### src/rtl/pipe_mem_arbiter.sv
// rtl/pipe_mem_arbiter.sv - arbiter sharing one single-port RAM between IF, MEM and loader ports
//
// Purpose: serialises instruction fetch (IF), load/store (MEM) and loader (LD)
// accesses onto one synchronous RAM. Each access runs IDLE -> ISSUE -> WAIT* ->
// RESP, and stall holds the pipeline while IF or MEM is outstanding.
//
// Ports:
//   clock_i, reset_i            clock, synchronous active-high reset
//   if_req_i/if_addr_i          IF fetch request; if_rdata_o/if_ack_o completion
//   mem_req_i/mem_we_i/...      MEM load/store request; mem_rdata_o/mem_ack_o
//   ld_req_i/ld_we_i/...        loader request; ld_rdata_o/ld_ack_o
//   ram_en_o/ram_we_o/...       RAM strobe, write enable, address, write data
//   ram_rdata_i                 RAM read data, valid RAM_LAT cycles after ram_en_o
//   grant_id_o                  current owner: 0 none, 1 IF, 2 MEM, 3 LD
//   stall_o                     IF or MEM waiting for its ack
module pipe_mem_arbiter #(
  parameter int unsigned RAM_LAT      = 1,
  parameter int unsigned STARVE_LIMIT = 4
) (
  input  logic        clock_i,
  input  logic        reset_i,
  input  logic        if_req_i,
  input  logic [31:0] if_addr_i,
  output logic [31:0] if_rdata_o,
  output logic        if_ack_o,
  input  logic        mem_req_i,
  input  logic        mem_we_i,
  input  logic [31:0] mem_addr_i,
  input  logic [31:0] mem_wdata_i,
  output logic [31:0] mem_rdata_o,
  output logic        mem_ack_o,
  input  logic        ld_req_i,
  input  logic        ld_we_i,
  input  logic [31:0] ld_addr_i,
  input  logic [31:0] ld_wdata_i,
  output logic [31:0] ld_rdata_o,
  output logic        ld_ack_o,
  output logic        ram_en_o,
  output logic        ram_we_o,
  output logic [31:0] ram_addr_o,
  output logic [31:0] ram_wdata_o,
  input  logic [31:0] ram_rdata_i,
  output logic [1:0]  grant_id_o,
  output logic        stall_o
);

  localparam logic [1:0] ID_NONE = 2'd0;
  localparam logic [1:0] ID_IF   = 2'd1;
  localparam logic [1:0] ID_MEM  = 2'd2;
  localparam logic [1:0] ID_LD   = 2'd3;

  typedef enum logic [1:0] {S_IDLE, S_ISSUE, S_WAIT, S_RESP} state_t;

  state_t      state_q;
  logic [1:0]  grant_q;
  logic        we_q;
  logic [31:0] addr_q;
  logic [31:0] wdata_q;
  logic        ram_en_q;
  logic        ram_we_q;
  logic [2:0]  lat_cnt_q;
  logic [3:0]  starve_q;
  logic        rr_ld_q;      // 1: LD wins the next IF/LD tie
  logic        if_ack_q;
  logic        mem_ack_q;
  logic        ld_ack_q;
  logic [31:0] if_rdata_q;
  logic [31:0] mem_rdata_q;
  logic [31:0] ld_rdata_q;

  logic [1:0]  win_d;
  logic        win_we_d;
  logic [31:0] win_addr_d;
  logic [31:0] win_wdata_d;
  logic        resp_next_d;

  always_comb begin
    win_d       = ID_NONE;
    win_we_d    = 1'b0;
    win_addr_d  = 32'h0;
    win_wdata_d = 32'h0;
    if (if_req_i && starve_q == 4'(STARVE_LIMIT)) begin
      win_d = ID_IF;
    end else if (mem_req_i) begin
      win_d = ID_MEM;
    end else if (if_req_i && (!ld_req_i || !rr_ld_q)) begin
      win_d = ID_IF;
    end else if (ld_req_i) begin
      win_d = ID_LD;
    end
    case (win_d)
      ID_IF:  win_addr_d = if_addr_i;
      ID_MEM: begin
        win_addr_d  = mem_addr_i;
        win_wdata_d = mem_wdata_i;
        win_we_d    = mem_we_i;
      end
      ID_LD:  begin
        win_addr_d  = ld_addr_i;
        win_wdata_d = ld_wdata_i;
        win_we_d    = ld_we_i;
      end
      default: ;
    endcase
  end

  // RESP is entered straight from ISSUE when RAM_LAT is 1, otherwise once the
  // WAIT countdown is about to reach zero.
  assign resp_next_d = (state_q == S_ISSUE && RAM_LAT == 1) ||
                       (state_q == S_WAIT && lat_cnt_q == 3'd1);

  always_ff @(posedge clock_i) begin
    if (reset_i) begin
      state_q     <= S_IDLE;
      grant_q     <= ID_NONE;
      we_q        <= 1'b0;
      addr_q      <= 32'h0;
      wdata_q     <= 32'h0;
      ram_en_q    <= 1'b0;
      ram_we_q    <= 1'b0;
      lat_cnt_q   <= 3'd0;
      starve_q    <= 4'd0;
      rr_ld_q     <= 1'b0;
      if_ack_q    <= 1'b0;
      mem_ack_q   <= 1'b0;
      ld_ack_q    <= 1'b0;
      if_rdata_q  <= 32'h0;
      mem_rdata_q <= 32'h0;
      ld_rdata_q  <= 32'h0;
    end else begin
      ram_en_q  <= 1'b0;
      ram_we_q  <= 1'b0;
      if_ack_q  <= resp_next_d && grant_q == ID_IF;
      mem_ack_q <= resp_next_d && grant_q == ID_MEM;
      ld_ack_q  <= resp_next_d && grant_q == ID_LD;
      case (state_q)
        S_IDLE: begin
          if (win_d != ID_NONE) begin
            grant_q  <= win_d;
            addr_q   <= win_addr_d;
            wdata_q  <= win_wdata_d;
            we_q     <= win_we_d;
            ram_en_q <= 1'b1;
            ram_we_q <= win_we_d;
            state_q  <= S_ISSUE;
          end
          if (!if_req_i || win_d == ID_IF) begin
            starve_q <= 4'd0;
          end else if (win_d == ID_MEM && starve_q != 4'hF) begin
            starve_q <= starve_q + 4'd1;
          end
          if (win_d == ID_IF) rr_ld_q <= 1'b1;
          if (win_d == ID_LD) rr_ld_q <= 1'b0;
        end
        S_ISSUE: begin
          lat_cnt_q <= 3'(RAM_LAT - 1);
          state_q   <= resp_next_d ? S_RESP : S_WAIT;
        end
        S_WAIT: begin
          lat_cnt_q <= lat_cnt_q - 3'd1;
          if (resp_next_d) state_q <= S_RESP;
        end
        S_RESP: begin
          if (!we_q) begin
            case (grant_q)
              ID_IF:   if_rdata_q  <= ram_rdata_i;
              ID_MEM:  mem_rdata_q <= ram_rdata_i;
              ID_LD:   ld_rdata_q  <= ram_rdata_i;
              default: ;
            endcase
          end
          grant_q <= ID_NONE;
          state_q <= S_IDLE;
        end
        default: state_q <= S_IDLE;
      endcase
    end
  end

  // Read data is forwarded from the RAM during the ack cycle and held in the
  // owner's register afterwards.
  assign if_rdata_o  = (if_ack_q && !we_q) ? ram_rdata_i : if_rdata_q;
  assign mem_rdata_o = (mem_ack_q && !we_q) ? ram_rdata_i : mem_rdata_q;
  assign ld_rdata_o  = (ld_ack_q && !we_q) ? ram_rdata_i : ld_rdata_q;
  assign if_ack_o    = if_ack_q;
  assign mem_ack_o   = mem_ack_q;
  assign ld_ack_o    = ld_ack_q;
  assign ram_en_o    = ram_en_q;
  assign ram_we_o    = ram_we_q;
  assign ram_addr_o  = addr_q;
  assign ram_wdata_o = wdata_q;
  assign grant_id_o  = grant_q;
  assign stall_o     = (if_req_i & ~if_ack_q) | (mem_req_i & ~mem_ack_q);

endmodule

### config.mk
export PLATFORM = asap7
export DESIGN_NAME = pipe_mem_arbiter
export DESIGN_NICKNAME = d
export VERILOG_FILES = /design/src/rtl/pipe_mem_arbiter.sv
export SDC_FILE = /design/constraint.sdc
export NUM_CORES = 1
export LEC_CHECK = 0
export ABC_AREA = 1
export BUFFER_PORTS_ARGS = -buffer_cell BUFx2_ASAP7_75t_R
export CORE_AREA = 1 1 23.9 12.7
export CORNER = WC
export CTS_CLUSTER_SIZE = 24
export DETAILED_ROUTE_END_ITERATION = 7
export DIE_AREA = 0 0 24.9 13.7
export PLACE_DENSITY_LB_ADDON = 0.08
export SYNTH_ARGS = -nofsm -noshare
export SYNTH_HDL_FRONTEND = slang
export SYNTH_SLANG_ARGS = --single-unit
### constraint.sdc
# times in ps, capacitances in fF
create_clock -name clock_i -period 950 [get_ports clock_i]
set_input_delay 47.5 -clock clock_i [delete_from_list [all_inputs] [get_ports clock_i]]
set_output_delay 47.5 -clock clock_i [all_outputs]
set_load 1 [all_outputs]
* Word-level counts from Yosys, hierarchy flattened
Cells that the tools add are included.
Cells by class: add/subtract/negate cells 2, equal/unequal tests 14, mux-type cells 22, bitwise gates (word level) 8, reduce and logical (&&, ||, !) cells 33
Operator list (count):
- 2-to-1 mux 32 bit | 3
- one-hot mux 32 bit (3 select lines) | 1
- one-hot mux 32 bit (2 select lines) | 1
- 2-to-1 mux 2 bit | 7
- == test 2 bit, second input constant | 6
- logical AND 1 bit | 10
- AND reduction 2 bit | 5
- nonzero test 2 bit | 5
- AND reduction 3 bit | 3
- 2-to-1 mux 4 bit | 2
- one-hot mux 2 bit (4 select lines) | 1
- == test 2 x 1 -> 1 bit, second input constant | 3
- one-hot mux 3 bit (2 select lines) | 1
- NOT 1 bit | 5
- adder 4 x 1 -> 4 bit, second input constant | 1
- == test 4 x 3 -> 1 bit, second input constant | 1
- zero test 1 bit | 4
- 2-to-1 mux 1 bit | 4
- inequality test 2 bit, second input constant | 2
- inequality test 4 bit, second input constant | 1
- one-hot mux 2 bit (2 select lines) | 1
- == test 3 x 1 -> 1 bit, second input constant | 1
- logical OR 1 bit | 3
- OR reduction 3 bit | 1
- 6 further kinds | 7
Storage, ports and cells: flip-flop bits (word level) 178, input bits 199, output and inout bits 168, word-level logic and storage cells 95

* Logic depth before layout (Yosys ltp)
Gate-level depths: netlist of run 1.
word-level depth 10, depth in mapped cells 9, mapped depth without buffers 7

* Worst setup path before layout of run 1
OpenSTA, ideal clock, no wires.
path type reg2reg, start point register starve_q[0], end point register addr_q[12] (netlist: ram_addr_o[12]), setup time 30.0 ps, arrival time 365.1 ps, data required time 920.0 ps, setup slack 554.9 ps, stages on the path, launching flop included 10, path buffers 2, clock period less this slack 395.1 ps, path through DFFHQNx1 -> NAND2x2 -> NOR2x1 -> NAND2x2 -> NAND2x1 -> NOR2x1 -> BUFx6f -> BUFx12f -> AOI22x1 -> AOI21x1
Between the ends: longest elaborated chain between the ends 5, elaborated cells between the ends (all ways) 9, those cells by class eq/ne: 4; mux: 2; reduce/logical: 3
RTL lines:
- start, declared | RTL line 62 | logic [3:0] starve_q;
- start signal, assigned | RTL line 150 | starve_q <= starve_q + 4'd1;
- == test 4 x 3 -> 1 bit * | RTL line 82 | if (if_req_i && starve_q == 4'(STARVE_LIMIT)) begin
- logical AND 1 bit * | RTL line 82
- 2-to-1 mux 2 bit * | RTL line 82
- == test 2 bit (tied with other cells) | RTL line 91 | case (win_d)
- one-hot mux 32 bit (3 select lines) / AND reduction 2 bit (equally long branches)
- end signal, assigned | RTL line 140 | addr_q <= win_addr_d;
- end, declared | RTL line 57 | logic [31:0] addr_q;
Every way passes the cells marked *; elsewhere a longest branch is shown, timed or not. A chain may end at the register's enable or synchronous reset.

* Worst setup path in the final report of run 1
start point register starve_q[0], end point register wdata_q[9] (netlist: ram_wdata_o[9])
Between the ends: longest elaborated chain between the ends 5, elaborated cells between the ends (all ways) 8, those cells by class eq/ne: 3; mux: 2; reduce/logical: 3
RTL lines:
- == test 4 x 3 -> 1 bit * | RTL line 82
- logical AND 1 bit * | RTL line 82
- 2-to-1 mux 2 bit * | RTL line 82
- == test 2 bit / nonzero test 2 bit (equally long branches) | RTL line 91, 138
- one-hot mux 32 bit (2 select lines) / AND reduction 2 bit (equally long branches)
- end signal, assigned | RTL line 141 | wdata_q <= win_wdata_d;
- end, declared | RTL line 58 | logic [31:0] wdata_q;
Marks and branches as above.

==> metrics.md, run 1 <==
| Metric | Value |
|---|---|
| Most used DFF post-synth | DFFHQNx1 |
| Hold EP | rr_ld_q |
| P per Cell Area | 2660 nW/um^2 |
| Placed instance area | 159 um^2 |
| DIE AREA | 341 um^2 |
| Vias in the first global route | 11,554 |
| Worst-case vdd ir drop | 0.00190 V |
| Worst Hold Class | primary input to flip-flop |
| Total core area | 265 um^2 |
| CTS max path bufs | 2 |
| Io pins | 367 |
| Fill count | 1,256 |
| Largest stage delay on the critical path | 128 ps |
| Clock Latency Late Sink | 114 ps |
| Sequential cell area | 51.9 um^2 |
| Root buffer cell | BUFx8 |
| Slew Limit Headroom | 0.0579 |
| Combinational power share | 0.222 |
| Vias per inst | 7.14 |
| NetSw | 131 uW |
| Async set-reset flop share out of synthesis | 0 |
| Final Hold Viols | 0 |
| Fmax achieved | 1490 MHz |
| Top cells by count, synth | NAND2x1, DFFHQNx1, OA21x2 |
| Area of the multi-input gates | 72.7 um^2 |
| Pint | 373 uW |
| Status | complete, no violations |
| RSZ-0062 raised after global routing | false |
| Hold Path Depth | 3 |
| CTS H-tree lvls | 4 |
| Top post-synthesis cells by area | DFFHQNx1, NAND2x1, OA211x2 |
| Worst reg2reg setup slack | 277 ps |
| Critical path peak fanout | 26 |
| Die H | 13.7 um |
| Critical path startpoint category | flip-flop |
| Design area | 191 um^2 |
| Remaining global-route overflow | 0 |
| Post-DRT Antenna Nets | 0 |
| Worst Setup Path Type | flip-flop to flip-flop |
| Crit path cell chain | NAND2x2, NOR2x1, NAND2x2, NAND2x1, NOR2x1, BUFx3, AOI22x1, BUFx2, OAI21x1, BUFx2 |
| Area leader, netlist | DFFHQNx1 |
| Hold Worst Slack | 11.9 ps |
| Pleak | 2.73 uW |
| Syn. warnings | 1 |
| HP Start | if_req_i |
| Drt wl/cell | 2.16 um |
| Final Max Tran Viols | 0 |
| Critical path data required time | 1043 ps |
| Iter 0 DRT Violations | 251 |
| # rows | 43 |
| CP arrival | 766 ps |
| Tmin final | 673 ps |
| RR Startpoint | starve_q[0] |
| ANT cells | 0 |
| Setup TNS | 0 ps |
| Starting density of the core | 0.555 |
| PortBufs | 366 |
| CTS tree | built |
| Sequential power share | 0.387 |
| Total wire length | 3.85 mm |
| Register area share after synthesis | 0.352 |
| Nets@finish | 1,886 |
| Worst slew pin tran | 301 ps |
| Largest net degree at the start of global routing | 69 |
| Drt pass-1 iters | 4 |
| FF-to-FF End | ram_wdata_o[9] |
| Post-Synthesis Cell Area | 147 um^2 |
| Post-synthesis cell count | 1,144 |
| Final setup viols | 0 |
| Post-synth cell types | 30 |
| Fin crit share | 0.709 |
| DRC | 0 |
| Mean Syn Cell Area | 0.129 um^2 |
| Clock Power Share | 0.391 |
| Switch share | 0.258 |
| Final GP Congestion | 0.581 |
| DPL Wire Length | 2.43 mm |
| Syn_nets | 1,343 |
| Worst Setup End Kind | flip-flop |
| TritonCTS buffer count | 17 |
| Share of cells above drive strength 1 | 0.564 |
| R2r worst-path depth | 10 |
| Finished Core Util | 0.719 |
| Final Skew | 8.93 ps |
| Syn-to-layout area delta | 29.3% |
| Maxcap violations | 0 |
| Synth Register Bits | 178 |
| Routed vias | 12,754 |
| Clock Pin Slew Worst Setup and Hold Paths | 20 ps |
| Post-CTS Resized | 0 |
| Sink Count | 178 |
| Critical path's slowest cell | NOR2x1 |
| All-Layer GR Usage | 0.130 |
| Top-count cell post-synth | NAND2x1 |
| First-pass GRT wire length | 5.75 mm |
| Die X | 24.9 um |
| Post-synth top area share | 0.352 |
## worst max-delay path: cells and delay by family, from the launching register on
family	cells	cell delay [ps]
AO/OA/AOI/OAI	2	59
flip-flops	1	106
buffers and inverters	3	210
AND/OR/NAND/NOR	5	262
## layout by cell type (no fill, tap or decap), types with 16 or more instances in the layout
master | synthesis | layout
AO21x1 | 43 | 43
AOI21x1 | 79 | 79
AOI22x1 | 67 | 67
BUFx16f | 0 | 16
BUFx2 | 48 | 700
DFFHQNx1 | 178 | 178
INVx1 | 87 | 86
NAND2x1 | 234 | 234
NOR2x1 | 17 | 17
OA211x2 | 98 | 98
OA21x2 | 101 | 101
OAI21x1 | 30 | 30
## routing by layer
| metal | global-route usage | vias to the layer above | routed length, um |
|---|---|---|---|
| M1 | - | 4852 | - |
| M5 | 0.0599 | 2 | 271 |
| M2 | 0.286 | 6598 | 1360 |
| M3 | 0.236 | 995 | 1740 |
| M6 | 0 | 0 | 0 |
| M4 | 0.0578 | 307 | 489 |
| M7 | 0 | - | 0 |
## layout make-up
cell class,instances,share of cell area
clock buffer,28,0.0381
clock inverter,4,0.00168
inverter,94,0.0228
multi-input combinational,692,0.382
sequential,178,0.272
tap,86,0.0132
timing repair buffer,704,0.270
## state kept, by name, summed over array words and instances, names as in the netlist
signal and flops:
ram_wdata_o 32, starve_q 4, lat_cnt_q 3, we_q 1, grant_id_o 2, ld_ack_o 1
ram_addr_o 32, mem_rdata_q 32, if_ack_o 1, state_q 2, rr_ld_q 1, ram_en_o 1
ram_we_o 1, mem_ack_o 1, ld_rdata_q 32, if_rdata_q 32
## power groups by stage
stage,logic (uW),clock network (uW),registers (uW)
finish,112,198,196
global route,117,206,196
CTS,108,200,196
detailed placement,87.1,0,201
global placement,86.8,0,201
floorplan,60.7,0,200
## worst max-delay path by stage
| stage | start | endpoint | depth (start not counted) |
|---|---|---|---|
| after floorplan | starve_q[0] | ram_addr_o[12] | 9 |
| after global placement | starve_q[0] | we_q | 8 |
| after detailed placement | starve_q[0] | we_q | 8 |
| after CTS | starve_q[0] | we_q | 10 |
| after global routing | starve_q[0] | ram_wdata_o[9] | 10 |
| final | starve_q[0] | ram_wdata_o[9] | 10 |
## timing repair
| action | 4_1_cts | 5_1_grt |
|---|---|---|
| setup buffers | 0 | 0 |
| setup endpoints to repair | 0 | 0 |
| hold buffers | 293 | 33 |
| hold endpoints to repair | 162 | 30 |
## cells by family after synthesis
group                     Yosys count  synth area share
AOI/OAI and AO/OA                 421             0.329
xor gates and xnor gates            1           0.00109
buffers and inverters             274             0.154
DFF                               178             0.352
and+or+nand+nor                   270             0.163
## metrics by stage
stage | instances | setup WS, ps | power (uW)
after floorplan | 1144 | 555 | 261
after global placement | 1428 | 361 | 288
after detailed placement | 1428 | 353 | 288
after CTS | 1753 | 297 | 503
after global routing | 1786 | 245 | 520
final | 1786 | 277 | 506
Power figures use the tool's default switching activity.
==> run 2, diff against run 1 <==
- CORE_AREA: 1 1 23.9 12.7 -> 1 1 24.7 13.1
- DIE_AREA: 0 0 24.9 13.7 -> 0 0 25.7 14.1
- clock period: 950 -> 620 ps (I/O delays scaled with it)
==> metrics.md, run 2 (same netlist as run 1, synthesis figures left out) <==
| Metric | Value |
|---|---|
| Status | finished, violations left |
| Failing checks | negative hold slack |
| CTS tree | built |
| Nets@finish | 1,939 (+2.8%) |
| CTS H-tree lvls | 4 (unchanged) |
| Final Max Tran Viols | 0 (unchanged) |
| Clock Power Share | 0.390 (about the same) |
| Worst-case vdd ir drop | 0.00250 V (+32%) |
| R2r worst-path depth | 7 (-3) |
| Post-CTS Resized | 0 (unchanged) |
| Tmin final | 555 ps (-118 ps) |
| Io pins | 367 (unchanged) |
| Sink Count | 178 (unchanged) |
| Hold EP | ram_wdata_o[13] |
| Starting density of the core | 0.524 (-0.0312) |
| DPL Wire Length | 2.44 mm (+0.46%) |
| Maxcap violations | 0 (unchanged) |
| Remaining global-route overflow | 0 (unchanged) |
| Crit path cell chain | AND2x2, NAND2x1, BUFx5, AOI21x1, AOI21x1, BUFx2, BUFx2 |
| Fin crit share | 0.896 (+0.187) |
| Slew Limit Headroom | 0.223 (+0.165) |
| CTS max path bufs | 2 (unchanged) |
| PortBufs | 366 (unchanged) |
| Worst Setup End Kind | flip-flop |
| All-Layer GR Usage | 0.121 (-0.00905) |
| Pint | 579 uW (+55%) |
| Most frequent cells in the layout | BUFx2, NAND2x1, DFFHQNx1 |
| Worst Hold Class | primary input to flip-flop |
| Post-DRT Antenna Nets | 0 (unchanged) |
| Sequential cell area | 51.9 um^2 (unchanged) |
| Hold Worst Slack | -0.0139 ps (-12.0 ps) |
| Fill count | 1,395 (+11%) |
| Total wire length | 3.82 mm (-0.86%) |
| Setup repair bufs after CTS | 0 (unchanged) |
| Largest stage delay on the critical path | 120 ps (-9 ps) |
| NetSw | 202 uW (+54%) |
| Die H | 14.1 um (+2.9%) |
| Drt pass-1 iters | 4 (unchanged) |
| DIE AREA | 362 um^2 (+6.2%) |
| ANT cells | 0 (unchanged) |
| Switch share | 0.258 (-0.000599) |
| Clock Latency Late Sink | 114 ps (about the same) |
| Hold Path Depth | 5 (+2) |
| Worst reg2reg setup slack | 65 ps (-212 ps) |
| Commonest non-fill, non-tap cell in the layout | BUFx2 |
| Combinational power share | 0.227 (+0.005) |
| CP arrival | 648 ps (-118 ps) |
| Vias per inst | 6.94 (-2.8%) |
| DRC | 0 (unchanged) |
| P per Cell Area | 4020 nW/um^2 (+51%) |
| Critical path's slowest cell | BUFx5 |
| Worst slew pin tran | 249 ps (-52.7 ps) |
| Final GP Congestion | 0.569 (-1.9%) |
| First-pass GRT wire length | 5.67 mm (-1.4%) |
| Critical path peak fanout | 67 (+160%) |
| Routed vias | 12,776 (+0.17%) |
| Final Hold Viols | 1 (+1) |
| RSZ-0062 raised after global routing | false |
| TritonCTS buffer count | 17 (unchanged) |
| Critical path startpoint category | flip-flop |
| Largest net degree at the start of global routing | 68 (-1.4%) |
| Setup TNS | 0 ps (unchanged) |
| Iter 0 DRT Violations | 245 (-2.4%) |
| Sequential power share | 0.383 (-0.004) |
| RR Startpoint | state_q[0] |
| Clock Pin Slew Worst Setup and Hold Paths | 21 ps (about the same) |
| Vias in the first global route | 11,696 (+1.2%) |
| Root buffer cell | BUFx8 |
| HP Start | ld_wdata_i[13] |
| Final Skew | 8.64 ps (-0.290 ps) |
| FF-to-FF End | ram_addr_o[17] |
| Area of the multi-input gates | 72.7 um^2 (unchanged) |
| # rows | 44 (+2.3%) |
| Critical path data required time | 713 ps (-330 ps) |
| Drt wl/cell | 2.08 um (-3.8%) |
| Final setup viols | 0 (unchanged) |
| Die X | 25.7 um (+3.2%) |
| Total core area | 281 um^2 (+6.0%) |
| Worst Setup Path Type | flip-flop to flip-flop |
| Pleak | 2.80 uW (+2.6%) |
| Fmax achieved | 1800 MHz (+21%) |
| Syn-to-layout area delta | 32.1% |
| Share of cells above drive strength 1 | 0.576 (+0.0130) |
run 2: worst max-delay path, delay by kind of cell, from the launching register on:
family	cells	cell delay, ps
AND/OR/NAND/NOR	2	131
AO/OA/AOI/OAI	2	76
buffers and inverters	3	176
flip-flops	1	103
run 2: power groups by stage:
stage	Clock (uW)	Combinational (uW)	Sequential, uW
global placement	0	132	308
floorplan	0	92.1	307
CTS	308	165	300
finish	306	178	300
global route	318	186	300
detailed placement	0	133	308
run 2: routing by layer:
layer  wire length [um]  share of wire  global-route usage
M5                  256          0.067              0.0487
M4                  388           0.10              0.0477
M3                 1780           0.47               0.227
M7                    0              0                   0
M2                 1400           0.37               0.267
M6                    0              0                   0
run 2: per-stage QoR:
step	instance area [um^2]	utilization	setup WS, ps	total power [uW]	instances
after floorplan	147	-	225	399	1144
after global placement	160	0.568	152	440	1431
after detailed placement	160	0.568	143	441	1431
after CTS	188	0.671	83.1	773	1755
after global routing	195	0.693	50.3	805	1840
final	195	0.693	64.6	783	1840
run 2: layout make-up:
type | count | area share
Clock buffer | 27 | 0.0374
Clock inverter | 4 | 0.00165
Inverter | 94 | 0.0223
Multi-Input combinational cell | 692 | 0.374
Sequential cell | 178 | 0.267
Tap cell | 88 | 0.0132
Timing Repair Buffer | 757 | 0.285
run 2: repair_timing:
| action | 4_1_cts | 5_1_grt |
|---|---|---|
| hold buffers | 293 | 85 |
| setup endpoints to repair | 0 | 0 |
| endpoints found under the hold margin | 163 | 66 |
run 2: how the worst max path moves through the flow:
stage	from	to	slack, ps	cells after the start
CTS	we_q	mem_rdata_o[7]	83	5
global placement	starve_q[0]	we_q	152	8
finish	state_q[0]	ram_addr_o[17]	65	7
global route	starve_q[0]	ram_addr_o[31]	50	11
detailed placement	state_q[0]	ram_addr_o[17]	143	5
floorplan	starve_q[0]	ram_addr_o[12]	225	9
==> run 3, diff against run 2 <==
- CORE_AREA: 1 1 24.7 13.1 -> 1 1 28.3 14.9
- CTS_BUF_LIST: unset -> BUFx4_ASAP7_75t_R BUFx8_ASAP7_75t_R BUFx16f_ASAP7_75t_R
- DIE_AREA: 0 0 25.7 14.1 -> 0 0 29.3 15.9
- PLACE_DENSITY: unset -> 0.67
- PLACE_DENSITY_LB_ADDON: 0.08 -> unset
==> metrics.md, run 3 (same netlist as run 1, synthesis figures left out) <==
| Metric | Value |
|---|---|
| Final Max Tran Viols | 0 (unchanged) |
| Maxcap violations | 0 (unchanged) |
| Final Hold Viols | 0 (-1) |
| RSZ-0062 raised after global routing | false |
| Worst reg2reg setup slack | 38 ps (-26 ps) |
| Vias in the first global route | 11,770 (+0.63%) |
| Commonest non-fill, non-tap cell in the layout | BUFx2 |
| Sequential power share | 0.381 (-0.002) |
| Combinational power share | 0.229 (+0.002) |
| Sink Count | 178 (unchanged) |
| Crit-path leading delay family | simple AND/OR/NAND/NOR gates |
| Pleak | 2.84 uW (+1.4%) |
| Worst-case vdd ir drop | 0.00210 V (-16%) |
| Worst Setup End Kind | flip-flop |
| Fmax achieved | 1720 MHz (-4.5%) |
| Clock Power Share | 0.391 (about the same) |
| Io pins | 367 (unchanged) |
| Most frequent CP cell | BUFx2 |
| Root buffer cell | BUFx8 |
| Worst Hold Class | primary input to flip-flop |
| Starting density of the core | 0.392 (-0.132) |
| Die H | 15.9 um (+13%) |
| CTS tree | built |
| HP Start | ld_wdata_i[3] |
| Critical path startpoint category | flip-flop |
| Fin crit share | 0.939 (+0.0427) |
| WL M3 | 1.87 mm (+5.2%) |
| Drt wl/cell | 2.11 um (+1.7%) |
| PortBufs | 366 (unchanged) |
| Fill count | 1,812 (+30%) |
| Drt pass-1 iters | 4 (unchanged) |
| Final Skew | 8.62 ps (-0.0232 ps) |
| Largest net degree at the start of global routing | 80 (+18%) |
| Critical path data required time | 712 ps (about the same) |
| Buf/Inv on CP | 4 (+1) |
| Wire length on M2 | 1.49 mm (+6.7%) |
| CTS max path bufs | 2 (unchanged) |
| First-pass GRT wire length | 5.87 mm (+3.7%) |
| Worst slew pin tran | 250 ps (+1.50 ps) |
| WL M4 | 371 um (-4.4%) |
| Routed vias | 13,011 (+1.8%) |
| Hold EP | ram_wdata_o[3] |
| Remaining global-route overflow | 0 (unchanged) |
| Worst slack at placement | 131 ps (-12.7 ps) |
| Clock Pin Slew Worst Setup and Hold Paths | 19 ps (-2 ps) |
| NetSw | 211 uW (+4.4%) |
| Hold Path Depth | 5 (unchanged) |
| # rows | 51 (+16%) |
| Critical path peak fanout | 20 (-70%) |
| P per Cell Area | 3960 nW/um^2 (-1.5%) |
| R2r worst-path depth | 11 (+4) |
| Setup TNS | 0 ps (unchanged) |
| Iter 0 DRT Violations | 189 (-23%) |
| Setup slack after layout | 38.1 ps (-26.5 ps) |
| Pint | 573 uW (-0.98%) |
| Crit path cell chain | NAND2x2, NOR2x1, NAND2x2, NAND2x1, NOR2x1, BUFx3, AOI22x1, BUFx2, AOI21x1, BUFx2, BUFx2 |
| FF-to-FF End | ram_addr_o[10] |
| Total wire length | 4.03 mm (+5.6%) |
| ANT cells | 0 (unchanged) |
| Vias per inst | 6.81 (-1.9%) |
| Switch share | 0.268 (+0.0103) |
| Largest stage delay on the critical path | 108 ps (-12 ps) |
| CTS H-tree lvls | 4 (unchanged) |
| Finished Core Util | 0.529 (-0.164) |
| Die X | 29.3 um (+14%) |
| All-Layer GR Usage | 0.0981 (-0.0225) |
| Post-DRT Antenna Nets | 0 (unchanged) |
| Clock Latency Late Sink | 114 ps (about the same) |
| Nets@finish | 1,969 (+1.5%) |
| Share of cells above drive strength 1 | 0.584 (+0.00736) |
| DIE AREA | 466 um^2 (+29%) |
| DRC | 0 (unchanged) |
| Final GP Congestion | 0.551 (-3.2%) |
| Final setup viols | 0 (unchanged) |
| Top Layer Used | M5 |
| CP arrival | 674 ps (+26 ps) |
| Most frequent cells in the layout | BUFx2, NAND2x1, DFFHQNx1 |
| Status | complete, no violations |
| Tmin final | 582 ps (+26.5 ps) |
| DPL Wire Length | 2.58 mm (+5.6%) |
| RR Startpoint | starve_q[0] |
| Syn-to-layout area delta | 34.7% |
| Critical path's slowest cell | DFFHQNx1 |
| TritonCTS buffer count | 17 (unchanged) |
| Post-CTS Resized | 0 (unchanged) |
| Worst Setup Path Type | flip-flop to flip-flop |
| Slew Limit Headroom | 0.218 (-0.00469) |
| Total core area | 376 um^2 (+34%) |
## run 3: changes by cell type in the layout (fill, tap and decap cells not counted), sizes merged
| cell | change |
|---|---|
| INV | +2 |
| CKINVDC | +1 |
| BUF | +28 |
## run 3: worst max path at each step
stage,startpoint,to,cells past startpoint
CTS,we_q,if_rdata_o[6],5
floorplan,starve_q[0],ram_addr_o[12],9
finish,starve_q[0],ram_addr_o[10],11
detailed placement,starve_q[0],ram_wdata_o[17],8
global placement,starve_q[0],ram_wdata_o[15],8
global route,starve_q[0],ram_addr_o[10],11
## run 3: cell type report
class / count / area, um^2 / share of cell area
clock buffer: 25 / 6.93 / 0.0349
timing repair buffer: 787 / 58.0 / 0.292
inverter: 94 / 4.34 / 0.0219
multi-input combinational: 692 / 72.7 / 0.366
tap: 128 / 3.73 / 0.0188
clock inverter: 7 / 0.875 / 0.00441
sequential: 178 / 51.9 / 0.262
## run 3: power by group through the flow
stage	Clock (uW)	Combinational, uW	Sequential [uW]
floorplan	0	92.1	307
global placement	0	133	308
detailed placement	0	133	308
CTS	311	166	300
global route	320	188	300
finish	307	180	300
## run 3: repair_timing
item	4_1_cts	5_1_grt
setup buffers	0	0
hold buffers	303	99
endpoints found under the hold margin	165	89
## run 3: through the flow
stage	hold slack [ps]	instance area, um^2	power, uW	instances
2_1_floorplan	40.5	147	399	1144
3_3_place_gp	68.7	161	440	1477
3_5_place_dp	69.5	161	441	1477
4_1_cts	-26.5	191	776	1812
5_1_grt	0.0308	198	808	1911
6_report	1.72	198	787	1911
## run 3: per-layer routing
metal	global-route usage	vias up
M7	0	-
M6	0	0
M5	0.0395	0
M4	0.0368	314
M3	0.188	831
M2	0.216	6848
M1	-	5018
## run 3: worst register-to-register path, stage by stage (launching register included)
cell      delay, ps
DFFHQNx1        108
NAND2x2          42
NOR2x1           36
NAND2x2          33
NAND2x1          26
NOR2x1           65
BUFx3            94
AOI22x1          39
BUFx2            45
AOI21x1          19
BUFx2            30
BUFx2            24
